### config.mk
export PLATFORM = ihp-sg13g2
export DESIGN_NAME = y_job_sched
export DESIGN_NICKNAME = d
export VERILOG_FILES = /design/src/rtl/y_job_sched.sv
export SDC_FILE = /design/constraint.sdc
export NUM_CORES = 1
export LEC_CHECK = 0
export BUFFER_PORTS_ARGS = -buffer_cell sg13g2_buf_4
export CORE_UTILIZATION = 39
export DETAILED_ROUTE_END_ITERATION = 16
export PLACE_DENSITY = 0.61
export SLEW_MARGIN = 20
export SYNTH_ARGS = -nofsm -noshare
export SYNTH_HDL_FRONTEND = slang
export SYNTH_SLANG_ARGS = --single-unit
### constraint.sdc
create_clock -name clk -period 1.3 [get_ports clk]
set_clock_uncertainty 0.1 [all_clocks]
set_input_delay 0.065 -clock clk [delete_from_list [all_inputs] [get_ports clk]]
set_output_delay 0.065 -clock clk [all_outputs]
set_load 0.005 [all_outputs]
### src/rtl/y_job_sched.sv
// Operand scheduler and result collector for compute_y: buffers (a,b) pairs,
// issues one job at a time, captures y and guards against a silent compute_y.
module y_job_sched #(
  parameter int DATA_W     = 8,
  parameter int FIFO_DEPTH = 4,
  parameter int TIMEOUT    = 1023
) (
  input  logic                        clk,
  input  logic                        rst,
  input  logic                        in_valid,
  output logic                        in_ready,
  input  logic [DATA_W-1:0]           in_a,
  input  logic [DATA_W-1:0]           in_b,
  output logic                        y_start,
  output logic [DATA_W-1:0]           y_a,
  output logic [DATA_W-1:0]           y_b,
  input  logic [DATA_W-1:0]           y_in,
  input  logic                        y_ready,
  output logic                        out_valid,
  input  logic                        out_ready,
  output logic [DATA_W-1:0]           out_a,
  output logic [DATA_W-1:0]           out_b,
  output logic [DATA_W-1:0]           out_y,
  output logic                        out_err,
  output logic                        fault,
  output logic [$clog2(FIFO_DEPTH):0] fifo_count
);

  localparam int PTR_W = $clog2(FIFO_DEPTH);
  localparam int CNT_W = PTR_W + 1;
  localparam int TMR_W = $clog2(TIMEOUT + 1);

  typedef enum logic [1:0] {IDLE, ISSUE, WAIT, HALT} state_t;

  state_t            state;
  state_t            state_nxt;

  logic [DATA_W-1:0] mem_a [FIFO_DEPTH];
  logic [DATA_W-1:0] mem_b [FIFO_DEPTH];
  logic [PTR_W-1:0]  wr_ptr;
  logic [PTR_W-1:0]  rd_ptr;
  logic [CNT_W-1:0]  count;
  logic [TMR_W-1:0]  timer;
  logic [DATA_W-1:0] a_q;
  logic [DATA_W-1:0] b_q;
  logic              running;
  logic              push;
  logic              pop;
  logic              done;
  logic              timeout;

  // running keeps in_ready low until the first edge after reset release
  always_ff @(posedge clk or negedge rst) begin
    if (!rst) running <= 1'b0;
    else      running <= 1'b1;
  end

  assign in_ready   = running && !fault && (count < CNT_W'(FIFO_DEPTH));
  assign push       = in_valid && in_ready;
  assign pop        = (state == IDLE) && (count != '0) && !out_valid;
  assign done       = (state == WAIT) && y_ready;
  assign timeout    = (state == WAIT) && !y_ready && (timer == TMR_W'(TIMEOUT - 1));
  assign fifo_count = count;
  assign y_a        = a_q;
  assign y_b        = b_q;

  always_ff @(posedge clk) begin
    if (push) begin
      mem_a[wr_ptr] <= in_a;
      mem_b[wr_ptr] <= in_b;
    end
  end

  always_ff @(posedge clk or negedge rst) begin
    if (!rst) begin
      wr_ptr <= '0;
      rd_ptr <= '0;
      count  <= '0;
    end else begin
      if (push) wr_ptr <= wr_ptr + 1'b1;
      if (pop)  rd_ptr <= rd_ptr + 1'b1;
      case ({push, pop})
        2'b10:   count <= count + 1'b1;
        2'b01:   count <= count - 1'b1;
        default: count <= count;
      endcase
    end
  end

  always_ff @(posedge clk or negedge rst) begin
    if (!rst) state <= IDLE;
    else      state <= state_nxt;
  end

  always_comb begin
    state_nxt = state;
    case (state)
      IDLE:    if (pop) state_nxt = ISSUE;
      ISSUE:   state_nxt = WAIT;
      WAIT: begin
        if (done)         state_nxt = IDLE;
        else if (timeout) state_nxt = HALT;
      end
      HALT:    state_nxt = HALT;
      default: state_nxt = IDLE;
    endcase
  end

  always_comb begin
    y_start = (state == ISSUE);
  end

  // a_q/b_q stay put from the pop until the next pop, covering ISSUE..y_ready
  always_ff @(posedge clk or negedge rst) begin
    if (!rst) begin
      a_q   <= '0;
      b_q   <= '0;
      timer <= '0;
    end else begin
      if (pop) begin
        a_q <= mem_a[rd_ptr];
        b_q <= mem_b[rd_ptr];
      end
      if (state == ISSUE)     timer <= '0;
      else if (state == WAIT) timer <= timer + 1'b1;
    end
  end

  always_ff @(posedge clk or negedge rst) begin
    if (!rst) begin
      out_valid <= 1'b0;
      out_a     <= '0;
      out_b     <= '0;
      out_y     <= '0;
      out_err   <= 1'b0;
      fault     <= 1'b0;
    end else begin
      if (out_valid && out_ready) out_valid <= 1'b0;
      if (done) begin
        out_valid <= 1'b1;
        out_a     <= a_q;
        out_b     <= b_q;
        out_y     <= y_in;
        out_err   <= 1'b0;
      end else if (timeout) begin
        out_valid <= 1'b1;
        out_a     <= a_q;
        out_b     <= b_q;
        out_y     <= '1;
        out_err   <= 1'b1;
        fault     <= 1'b1;
      end
    end
  end

endmodule

==> qor.csv, run 1 <==
stage,metric,value,unit
timing,period_needed,1.22,ns
logic_synthesis,yosysSeqAreaShare,0.616,
power,ir_drop,15.1,mV
cts,clock_tree.root_cell,buf_8,
logic_synthesis,yosysTopAreaCell,dfrbpq_1,
route,metal2_length,9140,um
timing,whs,0.144,ns
cts,cts_tree,done,
logic_synthesis,synth.distinct_cells,33,
final_layout,drive_gt1_frac,0.255,
critical_path,cp-start-kind,register,
floorplanning,die_x,196,um
place,place_area,11800,um2
critical_path,arrival,1.37,ns
place,io_buffers,76,
final_layout,diodes,0,
grt,grt_max_degree,17,
timing,rsz0062_at_grt,true,
timing,drv_slew,0,
cts,cts_buffers,49,
critical_path,end_kind,register,
timing,finalHoldViolCount,0,
place,place_hpwl,12800,um
grt,grt_antenna_before_repair,0,
floorplanning,rows,42,
route,first_pass_iters,4,
final_layout,design_area,13800,um2
cts,clock-sinks,127,
run,drv_cap,0,
place,gp_congestion,0.543,
final_layout,nets,658,
timing,setup_viol,0,
power,total_power,12.9,mW
grt,grtUsageTotal,0.0636,
logic_synthesis,yosysWarnings,1,
route,vias_per_cell,5.72,
cts,cts_buffer_depth,3,
floorplanning,initial_core_util,0.397,
floorplanning,ioPinCount,77,
route,dr_wl_metal3,8300,um
final_layout,fillCellCount,1310,
final_layout,syn_to_final_growth,36.8,%
timing,fmax,816,MHz
logic_synthesis,ys_top_cells_by_area,"dfrbpq_1 (62%), mux2_1 (18%), mux4_1 (6.0%)",
timing,maxSlewHeadroom,0.901,
grt,grt_overflow,0,
logic_synthesis,ys_ff_latch,127,
route,routed_wl,17600,um
timing,drv_fanout,1,
floorplanning,dieHeight,196,um
power,powerDensity,936,nW/um2
grt,grt_pass1_vias,4028,
cts,cts_htree_levels,5,
route,ant_nets,0,
cts,clock_latency,0.36,ns
grt,grt_pass1_wl,28000,um
floorplanning,nWellTaps,0,
critical_path,cp.required,1.44,ns
logic_synthesis,synth_top_cell_area_share,0.616,
cts,clkTransAtPathRegs,0.02,ns
final_layout,multiInputGateArea,3420,um2
logic_synthesis,synth_area,10100,um2
route,wl_per_cell,28.0,um
timing,period_share,0.942,
critical_path,cp_max_fo,7,
floorplanning,design.core.area,25500,um2
route,wl_metal4,120,um
timing,worst-slew-pin-transition,0.249,ns
outcome,violations,fanout limit,
logic_synthesis,synth_cells,387,
critical_path,worst-setup-path-type,register to register,
power,cellLeakagePower,847,nW
final_layout,seq_area,6220,um2
route,drt_iter0_markers,156,
outcome,status,"complete, but fails checks",
route,drcViolationCount,0,
route,vias,3594,
logic_synthesis,syn_area_per_cell,26.1,um2
floorplanning,dieArea,38400,um2
hold_path,hold_path_class,primary input to register,
==> power breakdown <==
group	switching [mW]	internal (mW)	total [mW]
registers	0.167	5.67	5.84
logic	0.812	1.24	2.05
clock network	1.41	3.64	5.05
total	2.39	10.5	12.9
==> path summary, 6_finish.rpt <==
kind,slack (ns),to,depth (start not counted),startpoint
max in group asynchronous,0.47,y_b[2],4,rst
min,0.14,out_valid,3,out_ready
min in group asynchronous,0.18,state[0],2,rst
min reg2reg,0.19,out_y[5],2,out_y[5]
max reg2reg,0.08,out_b[1],5,timer[4]
max,0.08,out_b[1],5,timer[4]
==> flip-flops by register name, indices dropped and copies added, names as in the netlist <==
signal,count
fault,1
rd_ptr,2
out_b,8
out_err,1
wr_ptr,2
y_a,8
fifo_count,3
out_y,8
out_a,8
state,2
mem_b,32
mem_a,32
timer,10
running,1
y_b,8
out_valid,1
==> through the flow <==
step,setup slack [ns],utilization,instances,TNS [ns]
after floorplan,0.104,-,451,0
after global placement,0.0431,0.462,547,0
after detailed placement,0.0187,0.462,547,0
after CTS,0.00170,0.539,625,0
after global routing,-0.0292,0.543,628,-0.176
final,0.0750,0.543,628,0
==> cells in the mapped netlist, drive strengths merged <==
library cell  number
nand3b             1
a21oi             13
or2                2
o21ai             14
nor2              14
and3               1
buf               26
xnor2              5
nand4              2
nand2              9
a21o               1
nor4               3
nand2b             2
and2               6
nor3               7
a221oi             2
nor2b              4
inv               18
nand3              6
a22oi              1
and4               4
or3                1
xor2               2
mux2              99
mux4              16
dfrbpq           127
tiehi              1
==> layout by cell type, fill, tap and decap left out, drive strengths merged, types with 2 or more instances in the layout <==
cell type / n
nor4: 3
buf: 174
nand3: 6
xor2: 2
nand4: 2
nand2: 9
a221oi: 2
inv: 19
nor2b: 4
nor2: 14
and4: 4
or2: 2
a21oi: 13
nor3: 7
o21ai: 14
mux4: 16
tiehi: 65
dlygate4sd3: 28
and2: 6
mux2: 99
nand2b: 2
xnor2: 5
dfrbpq: 127
==> metal layers <==
metal   GRT usage  vias up  part of all wire
Metal1          -     1925                 -
Metal2      0.152     1638              0.52
Metal3      0.107       31              0.47
Metal4          0        0            0.0068
Metal5          0        -                 0
==> logic make-up (layout without fill, tap and decap cells) <==
logic type,Yosys count,count (layout),share of synthesized area
AO/OA/AOI/OAI,31,31,0.0295
buffers and inverters,44,221,0.0476
AND/OR/NAND/NOR,62,62,0.0579
multiplexers,115,115,0.238
other,1,65,0.000719
flip-flops,127,127,0.616
XOR/XNOR,7,7,0.0101
==> timing repair <==
action,CTS,global route
endpoints found under the hold margin,95,0
resized for setup,0,15
setup buffers,0,3
hold buffers,28,0
setup endpoints to repair,0,79
==> critical path, stage by stage, from the launching register on <==
cell and delay (ns):
dfrbpq_1 0.17, nand4_1 0.17, nor4_2 0.17, o21ai_1 0.18, buf_4 0.16, mux2_1 0.15
==> cell type report <==
| class | instances | share of cell area |
|---|---|---|
| tie | 65 | 0.0341 |
| multi-input combinational | 215 | 0.247 |
| clock buffer | 49 | 0.109 |
| sequential | 127 | 0.450 |
| inverter | 18 | 0.00709 |
| timing repair buffer | 153 | 0.152 |
| clock inverter | 1 | 0.000394 |
Power figures use the tool's default switching activity.
==> run 2, diff against run 1 <==
Settings changed: PLACE_DENSITY 0.61 to 0.63.
Clock period 1.3 ns to 1.05 ns, I/O delays scaled along.
==> qor.csv, run 2 (synthesis gave the netlist of run 1 again) <==
stage,metric,value,unit
final_layout,largestRegisters,"mem_a (32), mem_b (32), timer (10)",
final_layout,instances_no_fill,668,
floorplanning,die_x,196,um
cts,cts_htree_levels,5,
critical_path,cp_slowest_cell,nor4_2,
timing,period_needed,1.25,ns
cts,cts_buffer_depth,3,
final_layout,drive_gt1_frac,0.295,
hold_path,hold_path_class,primary input to register,
route,drcViolationCount,0,
floorplanning,initial_core_util,0.397,
floorplanning,rows,42,
timing,maxSlewHeadroom,0.921,
grt,grt_pass1_vias,4212,
cts,clock_latency,0.37,ns
route,ant_nets,0,
floorplanning,dieArea,38400,um2
final_layout,final_common_cell,dfrbpq_1,
route,vias,3756,
route,wl_per_cell,27.1,um
place,place_ws,-0.220,ns
route,vias_per_cell,5.62,
timing,worst-slew-pin-transition,0.197,ns
grt,grtUsageTotal,0.0650,
grt,grt_antenna_before_repair,0,
timing,whs,-0.00923,ns
timing,setup_viol,98,
outcome,violations,"hold timing, fanout limit, setup timing",
place,gp_congestion,0.526,
cts,clock_tree.root_cell,buf_8,
final_layout,design_area,14700,um2
final_layout,post-route-util,0.576,
grt,grt_pass1_wl,28700,um
power,sw_frac_of_total,0.185,
final_layout,nets,697,
critical_path,cp.required,1.19,ns
route,routed_wl,18100,um
final_layout,diodes,0,
power,p_switching,3.06,mW
cts,clkTransAtPathRegs,0.02,ns
timing,finalHoldViolCount,1,
power,cellLeakagePower,821,nW
power,pwr-share-comb,0.188,
critical_path,crit_chain,"nand4_1, nor4_2, o21ai_1, buf_4, buf_8, mux2_1",
timing,rsz0062_at_grt,true,
place,place_hpwl,13300,um
floorplanning,ioPinCount,77,
cts,hold_buffers,27,
final_layout,syn_to_final_growth,45.3,%
cts,clock-sinks,127,
place,place_area,12200,um2
route,first_pass_iters,4,
power,p_clk_frac,0.378,
timing,fmax,801,MHz
power,powerDensity,1130,nW/um2
critical_path,critical_path.max_stage_delay,0.22,ns
place,post-place-cells,576,
floorplanning,nWellTaps,0,
power,power_frac_seq,0.434,
floorplanning,design.core.area,25500,um2
grt,grt_max_degree,17,
critical_path,cp_max_fo,8,
grt,grt_overflow,0,
critical_path,worst-setup-path-type,register to register,
cts,cts_tree,done,
cts,cts_buffers,49,
route,drt_iter0_markers,128,
timing,finalWorstSetupSlack,-0.199,ns
final_layout,final_cell_mix,"dfrbpq_1 (123), mux2_1 (99), buf_4 (82)",
power,ir_drop,14.6,mV
critical_path,end_kind,register,
timing,period_share,1.19,
critical_path,cp-start-kind,register,
outcome,status,"complete, but fails checks",
place,io_buffers,76,
run,drv_cap,0,
power,p_int,13.5,mW
timing,drv_slew,0,
critical_path,arrival,1.39,ns
timing,drv_fanout,1,
floorplanning,dieHeight,196,um
run 2: cell types whose count changed in the layout (fill, tap and decap cells not counted), sizes merged:
cell / delta
buf: +41
dlygate4sd3: -1
run 2: critical path, delay by kind of cell, from the launching register on:
| kind | cells | cell delay (ns) |
|---|---|---|
| AND/OR/NAND/NOR | 2 | 0.40 |
| buffers and inverters | 2 | 0.20 |
| flip-flops | 1 | 0.18 |
| multiplexers | 1 | 0.13 |
| AO/OA/AOI/OAI | 1 | 0.10 |
run 2: metal layers:
metal / vias up / wire [um] / GRT usage
Metal1: 2002 / - / -
Metal2: 1721 / 9710 / 0.160
Metal3: 33 / 8270 / 0.106
Metal4: 0 / 114 / 0
Metal5: - / 0 / 0
run 2: power groups by stage:
stage	Sequential [mW]	Clock [mW]	Combinational [mW]
6_report	7.19	6.27	3.11
5_1_grt	7.22	6.58	3.32
4_1_cts	7.18	6.33	2.93
3_5_place_dp	7.23	0	2.71
3_3_place_gp	7.22	0	2.66
2_1_floorplan	7.18	0	1.94
run 2: final cells by class:
| type | count | area, um2 |
|---|---|---|
| inverters | 18 | 98.0 |
| multi-input cells | 215 | 3470 |
| clock buffers | 50 | 1510 |
| repair buffers | 192 | 2890 |
| fillers | 1222 | 10800 |
| flip-flops and latches | 127 | 6230 |
| clock inverters | 1 | 5.44 |
| tie cells | 65 | 472 |
run 2: path summary, 6_finish.rpt:
kind                       startpoint        end  slack, ns  cells after the start
hold / removal               in_valid  wr_ptr[1]     -0.009                      5
max in group asynchronous         rst     y_b[4]       0.31                      4
hold reg to reg              out_y[6]   out_y[6]       0.19                      2
min in group asynchronous         rst    out_err       0.17                      2
setup reg to reg             timer[4]   out_b[6]      -0.20                      6
setup / recovery             timer[4]   out_b[6]      -0.20                      6
run 2: timing repair:
item / CTS / global route
endpoints found under the setup margin: 114 / 123
hold endpoints to repair: 94 / 2
pin swaps: 6 / 10
gates resized for setup: 32 / 24
setup buffers: 7 / 10
run 2: per-stage QoR:
stage	hold slack (ns)	power (mW)	setup TNS, ns
after floorplan	0.0263	9.12	-3.89
after global placement	0.116	9.88	-6.33
after detailed placement	0.102	9.94	-7.17
after CTS	-0.0799	16.4	-5.66
after global routing	-0.00255	17.1	-13.10
final	-0.00923	16.6	-6.58
==> run 3, diff against run 2 <==
Settings changed: CELL_PAD_IN_SITES_DETAIL_PLACEMENT from default to 2, CELL_PAD_IN_SITES_GLOBAL_PLACEMENT from default to 2, CORE_MARGIN from default to 25, PLACE_DENSITY 0.63 to 0.8, SKIP_CTS_REPAIR_TIMING from default to 1.
==> qor.csv, run 3 (synthesis gave the netlist of run 1 again) <==
stage,metric,value,unit
final_layout,final_cell_mix,"dfrbpq_1 (121), mux2_1 (99), buf_4 (80)",
outcome,status,"complete, but fails checks",
route,dr_wl_metal3,8990,um
route,routed_wl,24900,um
place,io_buffers,76,
timing,rsz0062_at_grt,true,
grt,grt_antenna_before_repair,0,
critical_path,cp.required,1.20,ns
critical_path,cp-start-kind,register,
final_layout,final_common_cell,dfrbpq_1,
critical_path,cp_max_fo,8,
grt,grt_max_degree,17,
final_layout,largestRegisters,"mem_a (32), mem_b (32), timer (10)",
final_layout,drive_gt1_frac,0.306,
hold_path,hold_path_class,primary input to register,
cts,clock_latency,0.37,ns
place,place_area,12200,um2
route,wl_metal4,303,um
timing,drv_slew,0,
timing,period_needed,1.35,ns
cts,clock-sinks,127,
power,ir_drop,12.0,mV
final_layout,multiInputGateArea,3490,um2
timing,tns,-13.71,ns
grt,grtUsageTotal,0.0657,
final_layout,syn_to_final_growth,46.1,%
critical_path,end_kind,register,
floorplanning,die_x,211,um
floorplanning,dieHeight,211,um
place,gp_congestion,0.496,
final_layout,diodes,0,
route,ant_nets,0,
floorplanning,ioPinCount,77,
hold_path,holdPathStages,5,
critical_path,cpLargestDelayFamily,simple AND/OR/NAND/NOR gates,
critical_path,path_buf_inv,2,
place,post-place-cells,574,
cts,cts_buffers,49,
timing,worst-slew-pin-transition,0.214,ns
floorplanning,rows,42,
route,vias_per_cell,6.13,
floorplanning,dieArea,44500,um2
critical_path,critical_path.max_stage_delay,0.22,ns
power,cellLeakagePower,808,nW
final_layout,nets,696,
timing,fmax,743,MHz
hold_path,hp-start,in_valid,
outcome,violations,"fanout limit, setup timing",
timing,finalWorstSetupSlack,-0.296,ns
route,first_pass_iters,4,
final_layout,seq_area,6230,um2
run,drv_cap,0,
power,powerDensity,1150,nW/um2
critical_path,reg2reg_from,timer[3],
timing,setup_viol,110,
timing,period_share,1.28,
floorplanning,design.core.area,25500,um2
hold_path,whs_endpoint,wr_ptr[0],
critical_path,r2r_slack,-0.30,ns
final_layout,post-route-util,0.580,
critical_path,arrival,1.49,ns
cts,clock_tree.root_cell,buf_8,
route,vias,4086,
final_layout,instances_no_fill,667,
cts,cts_htree_levels,5,
cts,cts_buffer_depth,3,
timing,whs,0.0267,ns
timing,maxSlewHeadroom,0.915,
floorplanning,nWellTaps,0,
place,place_hpwl,16200,um
timing,finalHoldViolCount,0,
critical_path,worst-setup-path-type,register to register,
route,metal2_length,15600,um
grt,grt_pass1_vias,4273,
timing,drv_fanout,1,
critical_path,crit_chain,"nand4_1, nor4_2, o21ai_1, buf_4, buf_16, mux2_1",
cts,cts_tree,done,
grt,grt_overflow,0,
floorplanning,initial_core_util,0.397,
cts,clkTransAtPathRegs,0.02,ns
route,wl_per_cell,37.3,um
critical_path,worstRegToRegCells,6,
critical_path,cp_slowest_cell,nor4_2,
final_layout,fillCellCount,1331,
critical_path,r2r-end,out_a[3],
route,drt_iter0_markers,229,
route,drcViolationCount,0,
grt,grt_pass1_wl,33000,um
final_layout,design_area,14800,um2
-- run 3: changes by cell type in the layout (fill, tap and decap cells not counted), sizes merged --
cell,before,now
buf,215,214
-- run 3: worst register-to-register path, stage by stage (launching register included) --
cell and delay (ns):
dfrbpq_1 0.19, nand4_1 0.17, nor4_2 0.22, o21ai_1 0.18, buf_4 0.13, buf_16 0.08, mux2_1 0.14
-- run 3: through the flow --
stage | power (mW) | setup WS [ns]
2_1_floorplan | 9.12 | -0.146
3_3_place_gp | 9.99 | -0.0992
3_5_place_dp | 10.1 | -0.244
4_1_cts | 16.5 | -0.293
5_1_grt | 17.4 | -0.330
6_report | 16.9 | -0.296
-- run 3: layout make-up --
cell class	count	share of cell area
Sequential cell	127	0.422
Multi-Input combinational cell	215	0.237
Timing Repair Buffer	191	0.200
Clock buffer	50	0.102
Tie cell	65	0.0320
Inverter	18	0.00664
Clock inverter	1	0.000369
-- run 3: how the worst max path moves through the flow --
stage / startpoint / slack (ns) / cells past startpoint / end
6_report: timer[3] / -0.30 / 6 / out_a[3]
3_3_place_gp: timer[4] / -0.1 / 5 / out_b[7]
3_5_place_dp: timer[1] / -0.24 / 6 / out_y[7]
5_1_grt: timer[3] / -0.33 / 6 / out_b[6]
4_1_cts: state[0] / -0.29 / 4 / y_start
2_1_floorplan: timer[4] / -0.15 / 7 / out_a[0]
-- run 3: per-layer routing --
metal   GRT usage  part of all wire
Metal2      0.180              0.63
Metal4          0             0.012
Metal5          0           0.00036
Metal3     0.0921              0.36
-- run 3: power breakdown --
group | switching (mW) | internal [mW] | total [mW]
sequential | 0.174 | 7.03 | 7.21
combinational | 1.32 | 1.99 | 3.31
clock | 1.88 | 4.52 | 6.40
